The PDK used here is IHP SG13G2 with a modified .lib file: the timing, capacitance and power values were changed, while the .lef, .gds and wire RC files are unchanged. All results below are for the modified .lib, and differ from what the original PDK gives.

--- src/rtl/mem_to_stream_reader_if.sv ---
// Bundles the BRAM read port and the outgoing pixel stream of the frame reader.
// Stream handshake: a beat transfers on every rising edge where out_valid and
// out_ready are both high; once out_valid rises, out_data/out_last hold steady
// and out_valid stays high until that transfer happens. out_ready may change
// freely and never depends combinationally on out_valid.
interface mem_to_stream_reader_if #(
    parameter int N = 17,
    parameter int D = 16
);
    logic         ena;
    logic [N-1:0] addr;
    logic         wea;
    logic [D-1:0] douta;
    logic         out_valid;
    logic         out_ready;
    logic [D-1:0] out_data;
    logic         out_last;

    modport master (
        output ena, addr, wea, out_valid, out_data, out_last,
        input  douta, out_ready
    );

    modport slave (
        input  ena, addr, wea, out_valid, out_data, out_last,
        output douta, out_ready
    );
endinterface

--- src/rtl/mem_to_stream_reader.sv ---
// Reads a ROWS x COLS frame out of a single-port BRAM in raster order and
// streams it through a 2-entry skid buffer that absorbs the 1-cycle read
// latency and downstream backpressure.
module mem_to_stream_reader #(
    parameter int N          = 17,
    parameter int n          = 9,
    parameter int D          = 16,
    parameter int ROWS       = 128,
    parameter int COLS       = 128,
    parameter int ROW_STRIDE = 128,
    parameter int BASE       = 0
) (
    input  logic                  clk,
    input  logic                  reset,
    input  logic                  start,
    output logic                  busy,
    output logic                  done,
    output logic [1:0]            dbg_state,
    mem_to_stream_reader_if.master bus
);
    typedef enum logic [1:0] {
        IDLE  = 2'd0,
        READ  = 2'd1,
        DRAIN = 2'd2,
        DONE  = 2'd3
    } state_t;

    localparam logic [n-1:0] LAST_ROW = n'(ROWS - 1);
    localparam logic [n-1:0] LAST_COL = n'(COLS - 1);
    localparam logic [N-1:0] BASE_A   = N'(BASE);
    localparam logic [N-1:0] STRIDE_A = N'(ROW_STRIDE);

    state_t       state, next_state;
    logic [n-1:0] row, col;
    logic [1:0]   occ;
    logic         in_flight;
    logic         in_flight_last;
    logic [D-1:0] buf_data [2];
    logic         buf_last [2];
    logic         issue, push, pop, at_end;

    assign at_end    = (row == LAST_ROW) && (col == LAST_COL);
    assign push      = in_flight;
    assign pop       = bus.out_valid & bus.out_ready;
    assign bus.ena   = issue;
    assign bus.wea   = 1'b0;
    assign bus.addr  = BASE_A + N'(row) * STRIDE_A + N'(col);
    assign bus.out_valid = (occ != 2'd0);
    assign bus.out_data  = buf_data[0];
    // Stale last flags may linger in the head slot after draining; gate them.
    assign bus.out_last  = buf_last[0] & bus.out_valid;
    assign dbg_state = state;

    // State register.
    always_ff @(posedge clk) begin
        if (reset) state <= IDLE;
        else       state <= next_state;
    end

    // Next state, read issue and status outputs. A read is issued only when
    // the buffer is guaranteed a free slot by the time its data returns.
    always_comb begin
        next_state = state;
        busy       = 1'b0;
        done       = 1'b0;
        issue      = 1'b0;
        case (state)
            IDLE: begin
                if (start) next_state = READ;
            end
            READ: begin
                busy  = 1'b1;
                issue = ({1'b0, occ} + {2'b00, in_flight}) < (3'd2 + {2'b00, pop});
                if (issue && at_end) next_state = DRAIN;
            end
            DRAIN: begin
                busy = 1'b1;
                if ((occ == 2'd0) && !in_flight) next_state = DONE;
            end
            DONE: begin
                done       = 1'b1;
                next_state = IDLE;
            end
            default: next_state = IDLE;
        endcase
    end

    // Raster counters; after the final pixel they return to (0,0) so the
    // address never leaves the frame.
    always_ff @(posedge clk) begin
        if (reset) begin
            row <= '0;
            col <= '0;
        end else if (state == IDLE && start) begin
            row <= '0;
            col <= '0;
        end else if (issue) begin
            if (col == LAST_COL) begin
                col <= '0;
                row <= at_end ? '0 : row + n'(1);
            end else begin
                col <= col + n'(1);
            end
        end
    end

    // Track the read whose data arrives on douta next cycle.
    always_ff @(posedge clk) begin
        if (reset) begin
            in_flight      <= 1'b0;
            in_flight_last <= 1'b0;
        end else begin
            in_flight      <= issue;
            in_flight_last <= issue & at_end;
        end
    end

    // Skid buffer: slot 0 is the head; pops shift slot 1 forward.
    always_ff @(posedge clk) begin
        if (reset) begin
            occ <= 2'd0;
            for (int i = 0; i < 2; i++) begin
                buf_data[i] <= '0;
                buf_last[i] <= 1'b0;
            end
        end else begin
            case ({push, pop})
                2'b10: begin
                    buf_data[occ[0]] <= bus.douta;
                    buf_last[occ[0]] <= in_flight_last;
                    occ              <= occ + 2'd1;
                end
                2'b01: begin
                    buf_data[0] <= buf_data[1];
                    buf_last[0] <= buf_last[1];
                    occ         <= occ - 2'd1;
                end
                2'b11: begin
                    if (occ == 2'd2) begin
                        buf_data[0] <= buf_data[1];
                        buf_last[0] <= buf_last[1];
                        buf_data[1] <= bus.douta;
                        buf_last[1] <= in_flight_last;
                    end else begin
                        buf_data[0] <= bus.douta;
                        buf_last[0] <= in_flight_last;
                    end
                end
                default: ;
            endcase
        end
    end

    // A push into a full buffer without a simultaneous pop would drop a pixel.
    always @(posedge clk) begin
        if (!reset && push && !pop) assert (occ != 2'd2);
    end
endmodule

--- src/flat_wrapper.sv ---
// flat-port wrapper written by rule: the top's interface ports become plain ports
module mem_to_stream_reader_flat 
#(
    parameter int N          = 17,
    parameter int n          = 9,
    parameter int D          = 16,
    parameter int ROWS       = 128,
    parameter int COLS       = 128,
    parameter int ROW_STRIDE = 128,
    parameter int BASE       = 0
)
  (clk, reset, start, busy, done, dbg_state, bus_ena, bus_addr, bus_wea, bus_out_valid, bus_out_data, bus_out_last, bus_douta, bus_out_ready);
  mem_to_stream_reader_if #(.N(N), .D(D)) bus_i ();
  input  logic clk;
  input  logic reset;
  input  logic start;
  output logic busy;
  output logic done;
  output logic [1:0] dbg_state;
  output wire logic [$bits(bus_i.ena)-1:0] bus_ena;
  output wire logic [$bits(bus_i.addr)-1:0] bus_addr;
  output wire logic [$bits(bus_i.wea)-1:0] bus_wea;
  output wire logic [$bits(bus_i.out_valid)-1:0] bus_out_valid;
  output wire logic [$bits(bus_i.out_data)-1:0] bus_out_data;
  output wire logic [$bits(bus_i.out_last)-1:0] bus_out_last;
  input wire logic [$bits(bus_i.douta)-1:0] bus_douta;
  input wire logic [$bits(bus_i.out_ready)-1:0] bus_out_ready;
  assign bus_ena = bus_i.ena;
  assign bus_addr = bus_i.addr;
  assign bus_wea = bus_i.wea;
  assign bus_out_valid = bus_i.out_valid;
  assign bus_out_data = bus_i.out_data;
  assign bus_out_last = bus_i.out_last;
  assign bus_i.douta = bus_douta;
  assign bus_i.out_ready = bus_out_ready;
  mem_to_stream_reader #(.N(N), .n(n), .D(D), .ROWS(ROWS), .COLS(COLS), .ROW_STRIDE(ROW_STRIDE), .BASE(BASE)) u_core (.clk(clk), .reset(reset), .start(start), .busy(busy), .done(done), .dbg_state(dbg_state), .bus(bus_i));
endmodule
--- config.mk ---
export PLATFORM = ihp-sg13g2
export DESIGN_NAME = mem_to_stream_reader_flat
export DESIGN_NICKNAME = d
export VERILOG_FILES = /design/src/rtl/mem_to_stream_reader_if.sv /design/src/rtl/mem_to_stream_reader.sv /design/src/flat_wrapper.sv
export SDC_FILE = /design/constraint.sdc
export NUM_CORES = 1
export LEC_CHECK = 0
export BUFFER_PORTS_ARGS = -buffer_cell sg13g2_buf_2
export CAP_MARGIN = 20
export CORE_UTILIZATION = 55
export CTS_CLUSTER_DIAMETER = 100
export DETAILED_ROUTE_END_ITERATION = 16
export LIB_FILES = /design/modified/sg13g2_stdcell_typ_1p20V_25C.lib
export PLACE_DENSITY = 0.81
export SYNTH_ARGS = -nofsm -noshare
export SYNTH_HDL_FRONTEND = slang
export SYNTH_SLANG_ARGS = --single-unit
--- constraint.sdc ---
create_clock -name clk -period 2.7 [get_ports clk]
set_clock_uncertainty 0.15 [all_clocks]
set_input_delay 0.405 -clock clk [delete_from_list [all_inputs] [get_ports clk]]
set_output_delay 0.405 -clock clk [all_outputs]
set_load 0.01 [all_outputs]
--- ihp-sg13g2_excerpts/config.mk ---
# Excerpt of ihp-sg13g2/config.mk
# The design's config.mk overrides what is set with ?=.
export DONT_USE_CELLS += \
sg13g2_lgcp_1 \
sg13g2_sighold \
sg13g2_slgcp_1 \
sg13g2_dfrbp_2
export MIN_ROUTING_LAYER    ?= Metal2
export MAX_ROUTING_LAYER    ?= Metal5
--- ihp-sg13g2_excerpts/tech.lef ---
# Excerpt of ihp-sg13g2/lef/sg13g2_tech.lef
LAYER Metal2
  TYPE ROUTING ;
  DIRECTION VERTICAL ;
  PITCH 0.48 ;
  WIDTH 0.20 ;
END Metal2
LAYER Metal3
  TYPE ROUTING ;
  DIRECTION HORIZONTAL ;
  PITCH 0.42 ;
  WIDTH 0.20 ;
END Metal3
LAYER Metal4
  TYPE ROUTING ;
  DIRECTION VERTICAL ;
  PITCH 0.48 ;
  WIDTH 0.20 ;
END Metal4
LAYER Metal5
  TYPE ROUTING ;
  DIRECTION HORIZONTAL ;
  PITCH 0.42 ;
  WIDTH 0.20 ;
END Metal5
# Excerpt of ihp-sg13g2/lef/sg13g2_stdcell.lef
SITE CoreSite
  CLASS CORE ;
  SIZE 0.48 BY 3.78 ;
END CoreSite
--- ihp-sg13g2_excerpts/setRC.tcl ---
# Excerpt of ihp-sg13g2/setRC.tcl
# kohm/um and pF/um, for estimates until the routed wires are extracted.
set_layer_rc -layer Metal2 -resistance 2.53519E-03 -capacitance 1.69121E-04
set_layer_rc -layer Metal3 -resistance 1.54329E-03 -capacitance 1.82832E-04
set_layer_rc -layer Metal4 -resistance 6.31424E-04 -capacitance 1.66454E-04
set_layer_rc -layer Metal5 -resistance 6.84051E-04 -capacitance 8.57431E-05
set_wire_rc -signal -resistance 2.07259E-03 -capacitance 1.73072E-04
set_wire_rc -clock -resistance 2.48603E-03 -capacitance 1.44812E-04
--- ihp-sg13g2_excerpts/modified/cells.lib ---
/* modified .lib: these are not the original PDK's values */
/* An excerpt, not the whole library; the values are the modified ones that the flow read. Cells:
   for some kinds of gate, the type with the most instances after synthesis of the first run. Some
   cells of the worst setup path after synthesis of the first run are included. Some of that path's
   arcs have their delay table, with only the index points near the path's slews and loads. The
   other tables are samples, cut to their first index points. Everything else is left out. */
/* /design/modified/sg13g2_stdcell_typ_1p20V_25C.lib (modified) */
library (sg13g2_stdcell_typ_1p20V_25C) {
  delay_model : table_lookup;
  capacitive_load_unit (1,pf);
  leakage_power_unit : "1pW";
  time_unit : "1ns";
  voltage_unit : "1V";
  input_threshold_pct_fall : 50;
  input_threshold_pct_rise : 50;
  nom_voltage : 1.2;
  output_threshold_pct_fall : 50;
  output_threshold_pct_rise : 50;
  slew_lower_threshold_pct_fall : 20;
  slew_lower_threshold_pct_rise : 20;
  slew_upper_threshold_pct_fall : 80;
  slew_upper_threshold_pct_rise : 80;
  power_lut_template (POWER_7x7ds1) {
    variable_1 : input_transition_time;
    variable_2 : total_output_net_capacitance;
  }
  lu_table_template (TIMING_DELAY_7x7ds1) {
    variable_1 : input_net_transition;
    variable_2 : total_output_net_capacitance;
  }
  power_lut_template (passive_POWER_7x1ds1) {
    variable_1 : input_transition_time;
  }
  cell (sg13g2_a21oi_2) {
    area : 14.5152;
    pin (Y) {
      direction : "output";
      function : "!((A1*A2)+B1)";
      max_capacitance : 0.6;
      timing () {
        related_pin : "A2";
        timing_sense : negative_unate;
        timing_type : combinational;
        cell_rise (TIMING_DELAY_7x7ds1) {
          index_1 ("0.0186, 0.0966");
          index_2 ("0.001, 0.0468, 0.078");
          values ( \
            "0.0861822, 0.313872, 0.46653", \
            "0.132747, 0.369867, 0.522739" \
          );
        }
      }
    }
    pin (A1) {
      direction : "input";
      capacitance : 0.00575491;
    }
    pin (A2) {
      direction : "input";
      capacitance : 0.00601948;
    }
    pin (B1) {
      direction : "input";
      capacitance : 0.00558371;
    }
  }
  cell (sg13g2_a22oi_1) {
    area : 10.8486;
    cell_leakage_power : 94.4282;
    pin (Y) {
      direction : "output";
      function : "!((A1*A2)+(B1*B2))";
      max_capacitance : 0.3;
      internal_power () {
        related_pin : "B2";
        rise_power (POWER_7x7ds1) {
          index_1 ("0.0186, 0.0966");
          index_2 ("0.001, 0.0234, 0.039");
          values ( \
            "0.00197188, 0.00215808, 0.00214909", \
            "0.00177009, 0.00198577, 0.00203181" \
          );
        }
      }
    }
    pin (A1) {
      direction : "input";
      capacitance : 0.00307257;
    }
    pin (A2) {
      direction : "input";
      capacitance : 0.00306473;
    }
    pin (B1) {
      direction : "input";
      capacitance : 0.00300749;
    }
    pin (B2) {
      direction : "input";
      capacitance : 0.00298524;
    }
  }
  cell (sg13g2_and2_1) {
    area : 9.072;
    cell_leakage_power : 79.8138;
    pin (X) {
      direction : "output";
      function : "(A*B)";
      max_capacitance : 0.3;
      timing () {
        related_pin : "A";
        timing_sense : positive_unate;
        timing_type : combinational;
        cell_rise (TIMING_DELAY_7x7ds1) {
          index_1 ("0.0186, 0.0966");
          index_2 ("0.001, 0.0234, 0.039");
          values ( \
            "0.112043, 0.228289, 0.302147", \
            "0.166443, 0.284334, 0.358064" \
          );
        }
      }
    }
    pin (A) {
      direction : "input";
      capacitance : 0.0022883;
    }
    pin (B) {
      direction : "input";
      capacitance : 0.00228251;
    }
  }
  cell (sg13g2_buf_1) {
    area : 7.2576;
    cell_leakage_power : 83.8409;
    pin (X) {
      direction : "output";
      function : "A";
      max_capacitance : 0.3;
    }
    pin (A) {
      direction : "input";
      capacitance : 0.00217285;
    }
  }
  cell (sg13g2_buf_4) {
    area : 14.5152;
    pin (X) {
      direction : "output";
      function : "A";
      max_capacitance : 1.2;
      timing () {
        related_pin : "A";
        timing_sense : positive_unate;
        timing_type : combinational;
        cell_fall (TIMING_DELAY_7x7ds1) {
          index_1 ("0.0966, 0.174, 0.3294");
          index_2 ("0.001, 0.0936, 0.156");
          values ( \
            "0.17373, 0.287196, 0.349087", \
            "0.216673, 0.333769, 0.395605", \
            "0.277781, 0.403304, 0.465354" \
          );
        }
      }
    }
    pin (A) {
      direction : "input";
      capacitance : 0.00355406;
    }
  }
  cell (sg13g2_dfrbpq_1) {
    area : 48.9888;
    cell_leakage_power : 245.048;
    pin (Q) {
      direction : "output";
      function : "IQ";
      max_capacitance : 0.3;
      timing () {
        related_pin : "CLK";
        timing_sense : non_unate;
        timing_type : rising_edge;
        cell_rise (TIMING_DELAY_7x7ds1) {
          index_1 ("0.0186, 0.0966");
          index_2 ("0.001, 0.0234");
          values ( \
            "0.190701, 0.270298", \
            "0.236537, 0.316836" \
          );
        }
      }
    }
    pin (CLK) {
      direction : "input";
      capacitance : 0.00365598;
      internal_power () {
        rise_power (passive_POWER_7x1ds1) {
          index_1 ("0.0186, 0.0966");
          values ( \
            "0.0123724, 0.0119398" \
          );
        }
      }
    }
    pin (D) {
      direction : "input";
      capacitance : 0.0018739;
    }
    pin (RESET_B) {
      direction : "input";
      capacitance : 0.00671439;
    }
    ff (IQ,IQN) {
      clear : "RESET_B'";
      clocked_on : "CLK";
      next_state : "D";
    }
  }
  cell (sg13g2_inv_1) {
    area : 5.4432;
    cell_leakage_power : 46.6224;
    pin (Y) {
      direction : "output";
      function : "!(A)";
      max_capacitance : 0.3;
      timing () {
        related_pin : "A";
        timing_sense : negative_unate;
        timing_type : combinational;
        cell_rise (TIMING_DELAY_7x7ds1) {
          index_1 ("0.0186, 0.0966");
          index_2 ("0.001, 0.0234, 0.039");
          values ( \
            "0.0273511, 0.112913, 0.170422", \
            "0.0529784, 0.169414, 0.229215" \
          );
        }
      }
    }
    pin (A) {
      direction : "input";
      capacitance : 0.00295347;
    }
  }
  cell (sg13g2_mux2_1) {
    area : 18.144;
    cell_leakage_power : 120.706;
    pin (X) {
      direction : "output";
      function : "(!S*A0)+(S*A1)";
      max_capacitance : 0.3;
      timing () {
        related_pin : "A0";
        timing_sense : positive_unate;
        timing_type : combinational;
        cell_rise (TIMING_DELAY_7x7ds1) {
          index_1 ("0.0186, 0.0966");
          index_2 ("0.001, 0.0234, 0.039");
          values ( \
            "0.102647, 0.1944, 0.252074", \
            "0.148788, 0.240974, 0.298773" \
          );
        }
      }
    }
    pin (A0) {
      direction : "input";
      capacitance : 0.00311422;
    }
    pin (A1) {
      direction : "input";
      capacitance : 0.00323076;
    }
    pin (S) {
      direction : "input";
      capacitance : 0.00565635;
    }
  }
  cell (sg13g2_nand2_1) {
    area : 7.2576;
    cell_leakage_power : 56.0595;
    pin (Y) {
      direction : "output";
      function : "!(A*B)";
      max_capacitance : 0.3;
      internal_power () {
        related_pin : "B";
        rise_power (POWER_7x7ds1) {
          index_1 ("0.0186, 0.0966, 0.174");
          index_2 ("0.001, 0.0234");
          values ( \
            "0.0022826, 0.00245524", \
            "0.00210409, 0.00229595", \
            "0.00224022, 0.00222379" \
          );
        }
      }
    }
    pin (A) {
      direction : "input";
      capacitance : 0.00285707;
    }
    pin (B) {
      direction : "input";
      capacitance : 0.00294834;
    }
  }
  cell (sg13g2_nand4_1) {
    area : 10.8864;
    pin (Y) {
      direction : "output";
      function : "!(A*B*C*D)";
      max_capacitance : 0.3;
      timing () {
        related_pin : "C";
        timing_sense : negative_unate;
        timing_type : combinational;
        cell_fall (TIMING_DELAY_7x7ds1) {
          index_1 ("0.0186, 0.0966");
          index_2 ("0.001, 0.0234");
          values ( \
            "0.0926519, 0.300823", \
            "0.122663, 0.335909" \
          );
        }
      }
    }
    pin (A) {
      direction : "input";
      capacitance : 0.00284232;
    }
    pin (B) {
      direction : "input";
      capacitance : 0.00298024;
    }
    pin (C) {
      direction : "input";
      capacitance : 0.00299878;
    }
    pin (D) {
      direction : "input";
      capacitance : 0.00296935;
    }
  }
  cell (sg13g2_nor2_1) {
    area : 7.2576;
    cell_leakage_power : 63.0219;
    pin (Y) {
      direction : "output";
      function : "!(A+B)";
      max_capacitance : 0.3;
    }
    pin (A) {
      direction : "input";
      capacitance : 0.00392248;
    }
    pin (B) {
      direction : "input";
      capacitance : 0.00376559;
    }
  }
  cell (sg13g2_nor4_2) {
    area : 21.7728;
    pin (Y) {
      direction : "output";
      function : "!(A+B+C+D)";
      max_capacitance : 0.6;
      timing () {
        related_pin : "B";
        timing_sense : negative_unate;
        timing_type : combinational;
        cell_rise (TIMING_DELAY_7x7ds1) {
          index_1 ("0.0966, 0.174, 0.3294");
          index_2 ("0.001, 0.0468");
          values ( \
            "0.173939, 0.538439", \
            "0.195735, 0.566467", \
            "0.225766, 0.619617" \
          );
        }
      }
    }
    pin (A) {
      direction : "input";
      capacitance : 0.00742896;
    }
    pin (B) {
      direction : "input";
      capacitance : 0.00737514;
    }
    pin (C) {
      direction : "input";
      capacitance : 0.00731696;
    }
    pin (D) {
      direction : "input";
      capacitance : 0.00713882;
    }
  }
  cell (sg13g2_o21ai_1) {
    area : 9.072;
    cell_leakage_power : 79.7832;
    pin (Y) {
      direction : "output";
      function : "!((A1+A2)*B1)";
      max_capacitance : 0.3;
      timing () {
        related_pin : "A1";
        timing_sense : negative_unate;
        timing_type : combinational;
        cell_rise (TIMING_DELAY_7x7ds1) {
          index_1 ("0.0186, 0.0966, 0.174");
          index_2 ("0.001, 0.0234, 0.039");
          values ( \
            "0.0969202, 0.324259, 0.479927", \
            "0.138255, 0.371246, 0.527324", \
            "0.165132, 0.411459, 0.568109" \
          );
        }
      }
    }
    pin (A1) {
      direction : "input";
      capacitance : 0.00428187;
    }
    pin (A2) {
      direction : "input";
      capacitance : 0.00424256;
    }
    pin (B1) {
      direction : "input";
      capacitance : 0.00407623;
    }
  }
  cell (sg13g2_or3_1) {
    area : 12.7008;
    cell_leakage_power : 69.4961;
    pin (X) {
      direction : "output";
      function : "(A+B+C)";
      max_capacitance : 0.3;
    }
    pin (A) {
      direction : "input";
      capacitance : 0.00277583;
    }
    pin (B) {
      direction : "input";
      capacitance : 0.00270456;
    }
    pin (C) {
      direction : "input";
      capacitance : 0.0025713;
    }
  }
  cell (sg13g2_or4_1) {
    area : 14.5152;
    pin (X) {
      direction : "output";
      function : "(A+B+C+D)";
      max_capacitance : 0.3;
      timing () {
        related_pin : "C";
        timing_sense : positive_unate;
        timing_type : combinational;
        cell_fall (TIMING_DELAY_7x7ds1) {
          index_1 ("0.0186, 0.0966");
          index_2 ("0.001, 0.0234");
          values ( \
            "0.280942, 0.427362", \
            "0.324252, 0.471752" \
          );
        }
      }
    }
    pin (A) {
      direction : "input";
      capacitance : 0.002769;
    }
    pin (B) {
      direction : "input";
      capacitance : 0.00267195;
    }
    pin (C) {
      direction : "input";
      capacitance : 0.0026369;
    }
    pin (D) {
      direction : "input";
      capacitance : 0.00254905;
    }
  }
  cell (sg13g2_tiehi) {
    area : 7.2576;
    cell_leakage_power : 34.8397;
    pin (L_HI) {
      direction : "output";
      function : "1";
    }
  }
  cell (sg13g2_xor2_1) {
    area : 14.5152;
    cell_leakage_power : 94.2567;
    pin (X) {
      direction : "output";
      function : "(A^B)";
      max_capacitance : 0.3;
      timing () {
        related_pin : "A";
        timing_sense : non_unate;
        timing_type : combinational;
        cell_rise (TIMING_DELAY_7x7ds1) {
          index_1 ("0.0186, 0.0966, 0.174");
          index_2 ("0.001, 0.0234, 0.039");
          values ( \
            "0.0698842, 0.226894, 0.334429", \
            "0.103934, 0.266283, 0.374168", \
            "0.124771, 0.29944, 0.408228" \
          );
        }
      }
    }
    pin (A) {
      direction : "input";
      capacitance : 0.00654961;
    }
    pin (B) {
      direction : "input";
      capacitance : 0.0058546;
    }
  }
}
Results with the modified .lib:
# The excerpt's cells in the synthesized netlist of the first run
# synth_cells_by_type
cell	n	total_area_um2
dfrbpq_1	58	2841.4
nand2_1	43	312.1
a22oi_1	35	379.7
nor2_1	28	203.2
inv_1	26	141.5
xor2_1	17	246.8
buf_1	15	108.9
nand4_1	12	130.6
o21ai_1	8	72.6
or3_1	5	63.5
and2_1	5	45.4
mux2_1	2	36.3
a21oi_2	2	29.0
nor4_2	1	21.8
buf_4	1	14.5
or4_1	1	14.5
tiehi	1	7.3
other types (16)	54	549.8
total	314	5218.7

# Slew, load and delay along the worst setup path after synthesis of the first run
# No wires, ideal clock.
# synth_launch
kind	reg-to-reg
launch_clk_at_ns	0.0000
# synth_arcs
cell	pins	edge_in_out	in_slew_ns	fanout	load_pF	arc_delay_ns	out_arrival_ns
dfrbpq_1	CLK -> Q	rise -> rise	0.0000	5	0.0171	0.2369	0.2369
nand4_1	C -> Y	rise -> fall	0.0964	4	0.0191	0.2953	0.5322
nor4_2	B -> Y	fall -> rise	0.2848	5	0.0154	0.3393	0.8715
nand4_1	D -> Y	rise -> fall	0.2721	1	0.0034	0.1918	1.0633
buf_4	A -> X	fall -> fall	0.1075	9	0.0318	0.2176	1.2810
or4_1	C -> X	fall -> fall	0.0720	1	0.0059	0.3430	1.6239
a21oi_2	A2 -> Y	fall -> rise	0.0909	1	0.0019	0.1338	1.7577
# synth_path_end
t_arrival_ns	1.7577
required_ns	2.3746
setup_slack_ns	0.6169

Results with the modified .lib:
==> results.md, run 1 <==
- Hpwl dp: 7380 um
- Die area: 17,500 um^2
- Largest net degree at the start of global routing: 17
- Post-place setup slack: 0.321 ns
- Area contributors post-synth: dfrbpq_1, a22oi_1, nand2_1, xor2_1, nor2_1
- Sequential fraction of the synthesis area: 54.4%
- DR WL/cell: 21.4 um
- Final hold violations: 0
- Unrepaired setup endpoints after global routing: false
- Clock sinks: 58
- Status: finished with violations
- Worst Setup Start Kind: flip-flop
- Yosys warns: 1
- Max Cap Violations: 0
- Worst r2r src: u_core.col[1]$_SDFFE_PP0P_
- GRT Total Usage: 8.22%
- Peak VDD IR: 4.79 mV
- Share of cells above drive strength 1: 19.5%
- Reg2Reg Capture Point: u_core.row[5]$_SDFFE_PP0P_
- Syn Inst Count: 314
- Tcrit/Tclk final: 93.3%
- Chip width: 132 um
- Max-fanout violation count: 1
- Clk root buf: buf_4
- Placer Congestion: 0.472
- Fin. max-slew vios: 0
- Worst Path Required: 2.14 ns
- Initial antenna violation count: 0
- Post-synth top area share: 54.4%
- Grt ovf: 0
- Area leader, netlist: dfrbpq_1
- Commonest non-fill, non-tap cell in the layout: buf_2
- Mapped Avg Cell Area: 16.6 um^2
- Worst skew pair latency: 0.62 ns
- R2r setup slk: 0.24 ns
- Pre-antenna DRT Iters: 4
- Highest clock rate: 397 MHz
- Crit path setup slack, layout: 0.181 ns
- CTS tree: done
- Final setup violation count: 0
- Final setup TNS: 0 ns
- Slew margin rel.: 75.4%
- Endpoint, Worst Hold: u_core.dbg_state[0]$_SDFFE_PP0P_
- Ant diodes: 0
- Hold path startpoint: start
- Via-to-Cell Ratio: 5.43
- Via count of the routed design: 2,567
- H-tree depth: 4
- TritonCTS buffer count: 17
- Static leakage: 114 nW
- First-pass GRT wire length: 16,100 um
- Synthesized area: 5220 um^2
- R2r worst-path depth: 6
- Ports: 61
- Crit-path max FO: 7
- Overall power: 0.00218 W
- Crit-path slowest cell: dfrbpq_2
- PortBufs: 59
- Tap cells: 0
- 1st-iter DRT viols: 200
- Vias in the first global route: 2,569
- Unique masters post-synth: 33
- Crit-path cells: nand2_1 > a21oi_2 > nand2_2 > nor2_1 > xor2_1 > buf_2
- CP arrival: 1.96 ns
- HP Class: in2reg
- Min Tclk post-route: 2.52 ns
- Core Region: 9160 um^2
- Critical Path Max Stage Delay: 0.30 ns
- Failing checks: max-fanout violations
- Worst-path clk slew: 0.07 ns
- Hold path cells: 4
- Final wirelength: 10,100 um
- Worst Setup End Kind: output pin
- Die Y: 132 um
- Antenna viol nets, final: 0
- Flop and latch count out of synthesis: 58
- Starting density of the core: 57.0%
- Row count: 25
- Setup CP Type: reg2out
- Layout area overhead: 33.0%
- Pwr dens: 313 nW/um^2
- DRC: 0
- Most frequent cells in the layout: buf_2, tiehi, dfrbpq_1
- Clock tree buffer depth: 2
- Worst Tran Pin Value: 0.616 ns
- Post-layout net count: 489
## routing by layer
| metal | global-route usage, % | vias to the layer above | wire length [um] |
|---|---|---|---|
| Metal1 | - | 1358 | - |
| Metal2 | 22.9 | 1119 | 5660 |
| Metal3 | 11.4 | 90 | 4040 |
| Metal4 | 0.0807 | 0 | 412 |
| Metal5 | 0 | - | 0 |
## report_power, final
part,internal (W),total [W],switching (W)
registers,0.00131,0.00132,0.00000687
logic,0.0000398,0.000102,0.0000623
clock network,0.000479,0.000756,0.000276
## Yosys cell counts, drive strengths merged
master,number
nand3,5
xnor2,6
tielo,1
nand2b,5
mux2,2
or3,5
xor2,17
buf,25
a21oi,12
dfrbpq,58
inv,26
o21ai,8
and2,5
nand4,12
nor4,2
nor2b,3
nand2,43
nand3b,1
or4,1
or2,2
a22oi,35
and4,1
a21o,2
nor2,29
tiehi,1
and3,1
a221oi,1
nor3,5
## through the flow
stage | instances | util (%) | hold WS, ns | area [um^2]
after detailed placement | 430 | 67.1 | 0.214 | 6150
final | 473 | 75.7 | 0.165 | 6940
after floorplan | 371 | - | 0.174 | 5630
after CTS | 470 | 75.4 | 0.146 | 6910
after global routing | 473 | 75.7 | 0.142 | 6940
after global placement | 430 | 67.1 | 0.189 | 6150
## flip-flops by register name, summed over array words and instances, names as in the netlist
signal                 cells
u_core.row                 9
u_core.in_flight           1
u_core.buf_data           32
u_core.in_flight_last      1
u_core.col                 9
u_core.dbg_state           2
u_core.buf_last            2
u_core.occ                 2
## worst max-delay path by stage
stage                          startpoint                          to  slack (ns)  cells after the start
2_1_floorplan  u_core.col[3]$_SDFFE_PP0P_  u_core.row[7]$_SDFFE_PP0P_        0.62                      6
4_1_cts        u_core.col[7]$_SDFFE_PP0P_                bus_addr[12]        0.04                      6
3_5_place_dp   u_core.col[1]$_SDFFE_PP0P_  u_core.row[5]$_SDFFE_PP0P_        0.32                      6
3_3_place_gp   u_core.col[3]$_SDFFE_PP0P_  u_core.row[5]$_SDFFE_PP0P_        0.43                      6
5_1_grt        u_core.col[7]$_SDFFE_PP0P_                bus_addr[13]       0.008                      6
6_report       u_core.col[7]$_SDFFE_PP0P_                bus_addr[12]        0.18                      6
## kinds of logic (layout without fill, tap and decap cells)
group / Yosys count / count (layout) / synth area share (%)
AO/OA/AOI/OAI: 58 / 58 / 11.7
XOR/XNOR: 23 / 23 / 6.40
multiplexers: 2 / 2 / 0.695
buffers and inverters: 51 / 153 / 6.64
other: 2 / 59 / 0.278
flip-flops: 58 / 58 / 54.4
AND/OR/NAND/NOR: 120 / 120 / 19.8
## timing repair
action,in CTS,in global routing
endpoints found under the hold margin,35,0
setup buffers,0,3
pin swaps,0,2
gates resized for setup,2,4
endpoints found under the setup margin,6,6
hold buffers,17,0
## cell type report
cell class	count	area, um^2
multi-input cells	203	2030
inverters	26	142
flip-flops and latches	58	2840
tie cells	59	428
fillers	390	2220
repair buffers	104	1020
clock buffers	23	479
## worst max-delay path, delay by kind of cell, from the launching register on
family | cells | cell delay, ns
AOI/OAI and AO/OA | 1 | 0.21
and+or+nand+nor | 3 | 0.50
buffers and inverters | 1 | 0.17
xor gates and xnor gates | 1 | 0.16
DFF | 1 | 0.30
Power figures use the tool's default switching activity.
==> run 2, diff against run 1 <==
- ABC_AREA: unset -> 1
- CORE_UTILIZATION: 55 -> 56
- PLACE_DENSITY: 0.81 -> 0.82
Results with the modified .lib:
==> run 2 against run 1 <==
The flow still finishes with violations (max-fanout violations). Critical path depth is 2 higher. Synthesized cell count is 25% higher. Register-to-register slack gained 0.28 ns. First-iteration DRC count grew 4.5%. Non-clock buffer count unchanged. Design area is 6.8% higher. Hold slack got worse by 0.070 ns. Utilization grew 0.18 points. Sequential cell count unchanged. Critical endpoint is now bus_addr[16]. Highest routed layer is now Metal5.
==> results.md, run 2 <==
- Row count: 26 (was 25)
- Post-synth top area share: 50.9% (was 54.4%)
- Flop and latch count out of synthesis: 58 (unchanged)
- Hpwl dp: 7850 um (was 7380 um)
- Ports: 61 (unchanged)
- Reg2Reg Capture Point: u_core.buf_data[1][5]$_DFFE_PP_ (was u_core.row[5]$_SDFFE_PP0P_)
- Post-synth top cells: nand2_1, dfrbpq_1, nand3_1 (was dfrbpq_1, nand2_1, a22oi_1)
- Worst Hold Slack: 0.0953 ns (was 0.165 ns)
- Highest clock rate: 378 MHz (was 397 MHz)
- Worst skew pair latency: 0.62 ns (about the same)
- Max Cap Violations: 0 (unchanged)
- Starting density of the core: 57.1% (was 57.0%)
- Tap cells: 0 (unchanged)
- Min Tclk post-route: 2.65 ns (was 2.52 ns)
- Setup CP Type: reg2out (unchanged)
- Antenna viol nets, final: 0 (unchanged)
- Mapped Avg Cell Area: 14.2 um^2 (was 16.6 um^2)
- Max-fanout violation count: 1 (unchanged)
- Pwr dens: 299 nW/um^2 (was 313 nW/um^2)
- HP Class: in2reg (unchanged)
- Worst Tran Pin Value: 0.616 ns (about the same)
- Area contributors post-synth: dfrbpq_1, nand2_1, nand3_1, inv_1, o21ai_1 (was dfrbpq_1, a22oi_1, nand2_1, xor2_1, nor2_1)
- Core Region: 9770 um^2 (was 9160 um^2)
- R2r worst-path depth: 7 (was 6)
- Initial antenna violation count: 0 (unchanged)
- Status: finished with violations (unchanged)
- Worst r2r src: u_core.in_flight$_SDFF_PP0_ (was u_core.col[1]$_SDFFE_PP0P_)
- Syn Inst Count: 392 (was 314)
- Largest register FFs: 32 (unchanged)
- Static leakage: 124 nW (was 114 nW)
- PortBufs: 59 (unchanged)
- Worst Setup Start Kind: flip-flop (unchanged)
- Post-layout net count: 573 (was 489)
- Commonest non-fill, non-tap cell in the layout: nand2_1 (was buf_2)
- WP buf/inv: 2 (was 1)
- Layout area overhead: 32.9% (was 33.0%)
- Failing checks: max-fanout violations (unchanged)
- Tcrit/Tclk final: 98.0% (was 93.3%)
- GRT Total Usage: 8.72% (was 8.22%)
- Reg with most FFs: u_core.buf_data (unchanged)
- DR WL/cell: 19.8 um (was 21.4 um)
- Unique masters post-synth: 26 (was 33)
- Via-to-Cell Ratio: 5.17 (was 5.43)
- Final wirelength: 11,100 um (was 10,100 um)
- Area leader, netlist: dfrbpq_1 (unchanged)
- Most frequent cells in the layout: nand2_1, buf_2, tiehi (was buf_2, tiehi, dfrbpq_1)
- Overall power: 0.00222 W (was 0.00218 W)
- Critical Path Max Stage Delay: 0.32 ns (was 0.30 ns)
- Dpl cell area: 6500 um^2 (was 6150 um^2)
- Main synth FF type: dfrbpq_1 (unchanged)
- Delay-heaviest family, CP: simple AND/OR/NAND/NOR gates (unchanged)
- 1st-iter DRT viols: 209 (was 200)
- Die Y: 135 um (was 132 um)
- Vias in the first global route: 2,821 (was 2,569)
- Pre-antenna DRT Iters: 4 (unchanged)
- Final setup TNS: 0 ns (unchanged)
- Chip width: 135 um (was 132 um)
- Via count of the routed design: 2,878 (was 2,567)
- Post-route cell area: 7410 um^2 (was 6940 um^2)
- Unrepaired setup endpoints after global routing: true (was false)
- DRC: 0 (unchanged)
- H-tree depth: 4 (unchanged)
- Post-placement cell count: 505 (was 430)
- Clk root buf: buf_4 (unchanged)
- Largest net degree at the start of global routing: 17 (unchanged)
- Worst-path clk slew: 0.07 ns (about the same)
- Share of cells above drive strength 1: 19.6% (was 19.5%)
- Peak VDD IR: 2.42 mV (was 4.79 mV)
- CTS tree: done (unchanged)
- Ant diodes: 0 (unchanged)
- Biggest regs: u_core.buf_data x32, u_core.col x9, u_core.row x9 (unchanged)
- R2r setup slk: 0.52 ns (was 0.24 ns)
- Crit-path cells: buf_8 > nand2_2 > nand2_2 > nand4_1 > nor2b_2 > nand3_1 > nor2_1 > buf_2 (was nand2_1 > a21oi_2 > nand2_2 > nor2_1 > xor2_1 > buf_2)
- CP dominant cell by count: nand2_2
- Yosys warns: 1 (unchanged)
- Most frequent cell after synthesis: nand2_1 (was dfrbpq_1)
- Clock tree buffer depth: 2 (unchanged)
- Critical path capture point: bus_addr[16] (was bus_addr[12])
- Die area: 18,200 um^2 (was 17,500 um^2)
- Fin. max-slew vios: 0 (unchanged)
- Final hold violations: 0 (unchanged)
- Sequential fraction of the synthesis area: 50.9% (was 54.4%)
- Crit-path slowest cell: dfrbpq_2 (unchanged)
- Worst Path Required: 2.14 ns (about the same)
- Clock sinks: 58 (unchanged)
- Synthesized area: 5580 um^2 (was 5220 um^2)
- Crit path from: u_core.col[8]$_SDFFE_PP0P_ (was u_core.col[7]$_SDFFE_PP0P_)
- Crit path depth: 8 (was 6)
- TritonCTS buffer count: 17 (unchanged)
- Grt ovf: 0 (unchanged)
- Final setup violation count: 0 (unchanged)
- Slew margin rel.: 75.4% (about the same)
- Placer Congestion: 0.491 (was 0.472)
- Crit-path max FO: 4 (was 7)
- Post-route insts no fill: 557 (was 473)
- Layout fillers: 427 (was 390)
- First-pass GRT wire length: 17,500 um (was 16,100 um)
- Worst Setup End Kind: output pin (unchanged)
- CP arrival: 2.09 ns (was 1.96 ns)
## run 2: how the worst min path moves through the flow
stage | start | endpoint | slack (ns) | depth (start not counted)
2_1_floorplan | u_core.buf_last[0]$_DFFE_PP_ | u_core.buf_last[0]$_DFFE_PP_ | 0.20 | 2
3_3_place_gp | u_core.buf_data[0][6]$_DFFE_PP_ | u_core.buf_data[0][6]$_DFFE_PP_ | 0.22 | 2
3_5_place_dp | u_core.buf_data[0][0]$_DFFE_PP_ | u_core.buf_data[0][0]$_DFFE_PP_ | 0.23 | 2
4_1_cts | start | u_core.dbg_state[0]$_SDFFE_PP0P_ | 0.08 | 5
5_1_grt | start | u_core.col[8]$_SDFFE_PP0P_ | 0.09 | 4
6_report | start | u_core.dbg_state[0]$_SDFFE_PP0P_ | 0.1 | 5
## run 2: layer usage
layer   up-vias  routed length [um]  GRT usage (%)
Metal1     1553                   -              -
Metal2     1236                6230           23.7
Metal3       87                4290           12.4
Metal4        2                 532          0.235
Metal5        -                   2              0
## run 2: cells by family (layout without fill, tap and decap cells)
family                    count (synthesis)  count (layout)  share of synthesized area (%)
and+or+nand+nor                         215             215                           32.4
AOI/OAI and AO/OA                        31              31                           5.11
other                                     2              59                          0.260
buffers and inverters                    75             183                           8.49
DFF                                      58              58                           50.9
xor gates and xnor gates                 11              11                           2.86
## run 2: area by class of cell
class	count	area [um^2]	area share, %
Tie cell	59	428	5.78
Clock buffer	23	479	6.46
Multi-Input combinational cell	257	2280	30.7
Timing Repair Buffer	104	1050	14.2
Sequential cell	58	2850	38.4
Inverter	56	325	4.38
## run 2: what timing repair did
action,in CTS,in global routing
hold endpoints to repair,34,0
cloned,0,0
gates resized for setup,7,11
setup buffers,3,9
hold buffers,17,0
pin swaps,1,4
setup endpoints to repair,4,5
## run 2: per-stage QoR
| stage | util [%] | setup slack, ns |
|---|---|---|
| final | 75.9 | 0.0545 |
| after global routing | 75.9 | -0.0982 |
| after CTS | 74.7 | 0.0120 |
| after detailed placement | 66.6 | 0.323 |
| after global placement | 66.6 | 0.441 |
| after floorplan | - | 0.799 |
## run 2: worst register-to-register path, delay by kind of cell, from the launching register on
kind | cells | stage delay (ns)
flops | 1 | 0.32
simple gates | 3 | 0.37
buf+inv | 2 | 0.52
compound gates | 2 | 0.63
## run 2: power by group
| group | switching, W | internal (W) |
|---|---|---|
| Clock | 0.000285 | 0.000480 |
| Combinational | 0.0000721 | 0.0000487 |
| Sequential | 0.0000105 | 0.00132 |
==> run 3, diff against run 2 <==
==> constraint.sdc (replaced) <==
create_clock -name clk -period 2.7 [get_ports clk]
set_clock_uncertainty 0.15 [all_clocks]
set_input_delay 0.135 -clock clk [delete_from_list [all_inputs] [get_ports clk]]
set_output_delay 0.135 -clock clk [all_outputs]
set_load 0.01 [all_outputs]
Results with the modified .lib:
==> run 3 against run 2 <==
The run still ends with max-fanout violations unresolved. Sequential power about the same. Die area stayed put. Clock-buffer cell count unchanged. Clock power down 0.9%. Utilization decreased by 1.2 points. Hold slack gained 0.15 ns. Via count fell by 0.56%. Cell count down 1.4%. Fmax is 5.3% higher. Routed wire length down 2.8%. Worst setup slack better by 0.13 ns. Global-route usage about the same.
==> results.md, run 3 (synthesis results as in run 2) <==
- Status: finished with violations (unchanged)
- Failing checks: max-fanout violations (unchanged)
- Final hold violations: 0 (unchanged)
- Die Y: 135 um (unchanged)
- Max-fanout violation count: 1 (unchanged)
- Min Tclk post-route: 2.51 ns (was 2.65 ns)
- Largest net degree at the start of global routing: 17 (unchanged)
- Vias in the first global route: 2,886 (was 2,821)
- Tap cells: 0 (unchanged)
- Crit path setup slack, layout: 0.187 ns (was 0.0545 ns)
- PortBufs: 59 (unchanged)
- Setup CP Type: reg2out (unchanged)
- Crit-path cells: inv_4 > nand2_1 > nand2_1 > nand2_1 > nand2_1 > nand4_1 > nor2b_2 > buf_1 > xnor2_1 > buf_2 (was buf_8 > nand2_2 > nand2_2 > nand4_1 > nor2b_2 > nand3_1 > nor2_1 > buf_2)
- Crit-path slowest cell: dfrbpq_2 (unchanged)
- Fin. max-slew vios: 0 (unchanged)
- Peak VDD IR: 3.87 mV (was 2.42 mV)
- Crit path from: u_core.col[8]$_SDFFE_PP0P_ (unchanged)
- Core Region: 9770 um^2 (unchanged)
- Metal2 WL: 5980 um (was 6230 um)
- Chip width: 135 um (unchanged)
- Final setup violation count: 0 (unchanged)
- Grt ovf: 0 (unchanged)
- Row count: 26 (unchanged)
- Placer Congestion: 0.491 (about the same)
- R2r setup slk: 0.57 ns (was 0.52 ns)
- Crit-path max FO: 8 (was 4)
- Via-to-Cell Ratio: 5.21 (was 5.17)
- HP Class: reg2reg (was in2reg)
- Worst Setup End Kind: output pin (unchanged)
- Worst r2r src: u_core.occ[0]$_SDFFE_PP0P_ (was u_core.in_flight$_SDFF_PP0_)
- Highest clock rate: 398 MHz (was 378 MHz)
- Static leakage: 127 nW (was 124 nW)
- Layout area overhead: 30.8% (was 32.9%)
- Initial antenna violation count: 0 (unchanged)
- Pre-antenna DRT Iters: 4 (unchanged)
- Metal4 WL: 379 um (was 532 um)
- Clk root buf: buf_4 (unchanged)
- Clock tree buffer depth: 2 (unchanged)
- Via count of the routed design: 2,862 (was 2,878)
- Post-layout net count: 565 (was 573)
- Reg2Reg Capture Point: u_core.buf_data[1][3]$_DFFE_PP_ (was u_core.buf_data[1][5]$_DFFE_PP_)
- Unrepaired setup endpoints after global routing: false (was true)
- Hpwl dp: 7740 um (was 7850 um)
- Slew margin rel.: 81.8% (was 75.4%)
- Worst-path clk slew: 0.07 ns (about the same)
- Clock sinks: 58 (unchanged)
- GRT Total Usage: 8.68% (was 8.72%)
- 1st-iter DRT viols: 174 (was 209)
- Ant diodes: 0 (unchanged)
- Critical Path Max Stage Delay: 0.29 ns (was 0.32 ns)
- First-pass GRT wire length: 17,500 um (about the same)
- Wire length on Metal3: 4370 um (was 4290 um)
- Final setup TNS: 0 ns (unchanged)
- Worst Path Required: 2.41 ns (was 2.14 ns)
- H-tree depth: 4 (unchanged)
- CP arrival: 2.23 ns (was 2.09 ns)
- Pwr dens: 303 nW/um^2 (was 299 nW/um^2)
- Final wirelength: 10,700 um (was 11,100 um)
- Share of cells above drive strength 1: 17.1% (was 19.6%)
- Die area: 18,200 um^2 (unchanged)
- Biggest regs: u_core.buf_data x32, u_core.col x9, u_core.row x9 (unchanged)
- Worst skew pair latency: 0.62 ns (about the same)
- CP dominant cell by count: nand2_1 (was nand2_2)
- Critical path capture point: bus_addr[13] (was bus_addr[16])
- R2r worst-path depth: 7 (unchanged)
- TritonCTS buffer count: 17 (unchanged)
- Worst Setup Start Kind: flip-flop (unchanged)
- Tcrit/Tclk final: 93.1% (was 98.0%)
- Layout fillers: 426 (was 427)
- Largest register FFs: 32 (unchanged)
- Max Cap Violations: 0 (unchanged)
- DR WL/cell: 19.6 um (was 19.8 um)
- Starting density of the core: 57.1% (unchanged)
- Most frequent cells in the layout: nand2_1, buf_2, tiehi (unchanged)
- Commonest non-fill, non-tap cell in the layout: nand2_1 (unchanged)
- Ports: 61 (unchanged)
- DRC: 0 (unchanged)
- Reg with most FFs: u_core.buf_data (unchanged)
- Worst Tran Pin Value: 0.455 ns (was 0.616 ns)
- Post-place setup slack: 0.665 ns (was 0.323 ns)
- Antenna viol nets, final: 0 (unchanged)
- CTS tree: done (unchanged)
## run 3: cell types whose count changed in the layout (fill, tap and decap cells not counted)
cell / before / now
dfrbpq_2: 4 / 3
inv_4: 0 / 1
dfrbpq_1: 54 / 55
nand2_2: 10 / 3
buf_2: 62 / 59
buf_1: 23 / 18
nand2_1: 83 / 90
inv_1: 51 / 53
buf_8: 18 / 16
inv_2: 4 / 2
inv_8: 1 / 0
dlygate4sd3_1: 17 / 19
## run 3: critical path, delay by kind of cell, from the launching register on
family | cells | cell delay (ns)
XOR/XNOR | 1 | 0.12
buffers and inverters | 3 | 0.48
flip-flops | 1 | 0.29
AND/OR/NAND/NOR | 6 | 0.73
## run 3: per-stage QoR
step / instance area, um^2 / instances / util (%) / hold slack, ns / total power [W]
final: 7300 / 549 / 74.7 / 0.244 / 0.00221
after global routing: 7300 / 549 / 74.7 / 0.273 / 0.00229
after CTS: 7280 / 548 / 74.6 / 0.247 / 0.00222
after detailed placement: 6490 / 506 / 66.4 / 0.223 / 0.00146
after global placement: 6490 / 506 / 66.4 / 0.217 / 0.00146
after floorplan: 5990 / 449 / - / 0.0586 / 0.00142
## run 3: report_power, final
group | switching (W) | total (W) | internal, W
sequential | 0.00000980 | 0.00133 | 0.00132
clock | 0.000279 | 0.000758 | 0.000479
combinational | 0.0000723 | 0.000121 | 0.0000488
## run 3: layer usage
metal / GRT usage [%] / share of wire (%) / vias up
Metal1: - / - / 1537
Metal4: 0.0782 / 3.5 / 2
Metal2: 22.6 / 56 / 1242
Metal3: 13.1 / 41 / 81
Metal5: 0 / 0.037 / -
## run 3: what timing repair did
action	4_1_cts	5_1_grt
hold buffers	19	0
gates resized for setup	1	4
pin swaps	0	1
setup buffers	0	1
gates cloned	0	0
endpoints found under the hold margin	42	0
setup endpoints to repair	1	3
## run 3: cell type report
| type | instances | area, um^2 | area share [%] |
|---|---|---|---|
| Clock buffer | 23 | 479 | 6.56 |
| Timing Repair Buffer | 96 | 976 | 13.4 |
| Tie cell | 59 | 428 | 5.87 |
| Multi-Input combinational cell | 257 | 2250 | 30.9 |
| Inverter | 56 | 314 | 4.30 |
| Sequential cell | 58 | 2850 | 39.0 |
## run 3: how the worst min path moves through the flow
stage                                      from                                to  slack [ns]  depth (start not counted)
6_report       u_core.buf_data[0][15]$_DFFE_PP_  u_core.buf_data[0][15]$_DFFE_PP_        0.24                          2
5_1_grt         u_core.buf_data[0][6]$_DFFE_PP_   u_core.buf_data[0][6]$_DFFE_PP_        0.27                          2
4_1_cts         u_core.buf_data[0][5]$_DFFE_PP_   u_core.buf_data[0][5]$_DFFE_PP_        0.25                          2
3_5_place_dp    u_core.buf_data[0][5]$_DFFE_PP_   u_core.buf_data[0][5]$_DFFE_PP_        0.22                          2
3_3_place_gp    u_core.buf_data[0][9]$_DFFE_PP_   u_core.buf_data[0][9]$_DFFE_PP_        0.22                          2
2_1_floorplan                             reset       u_core.in_flight$_SDFF_PP0_        0.06                          1
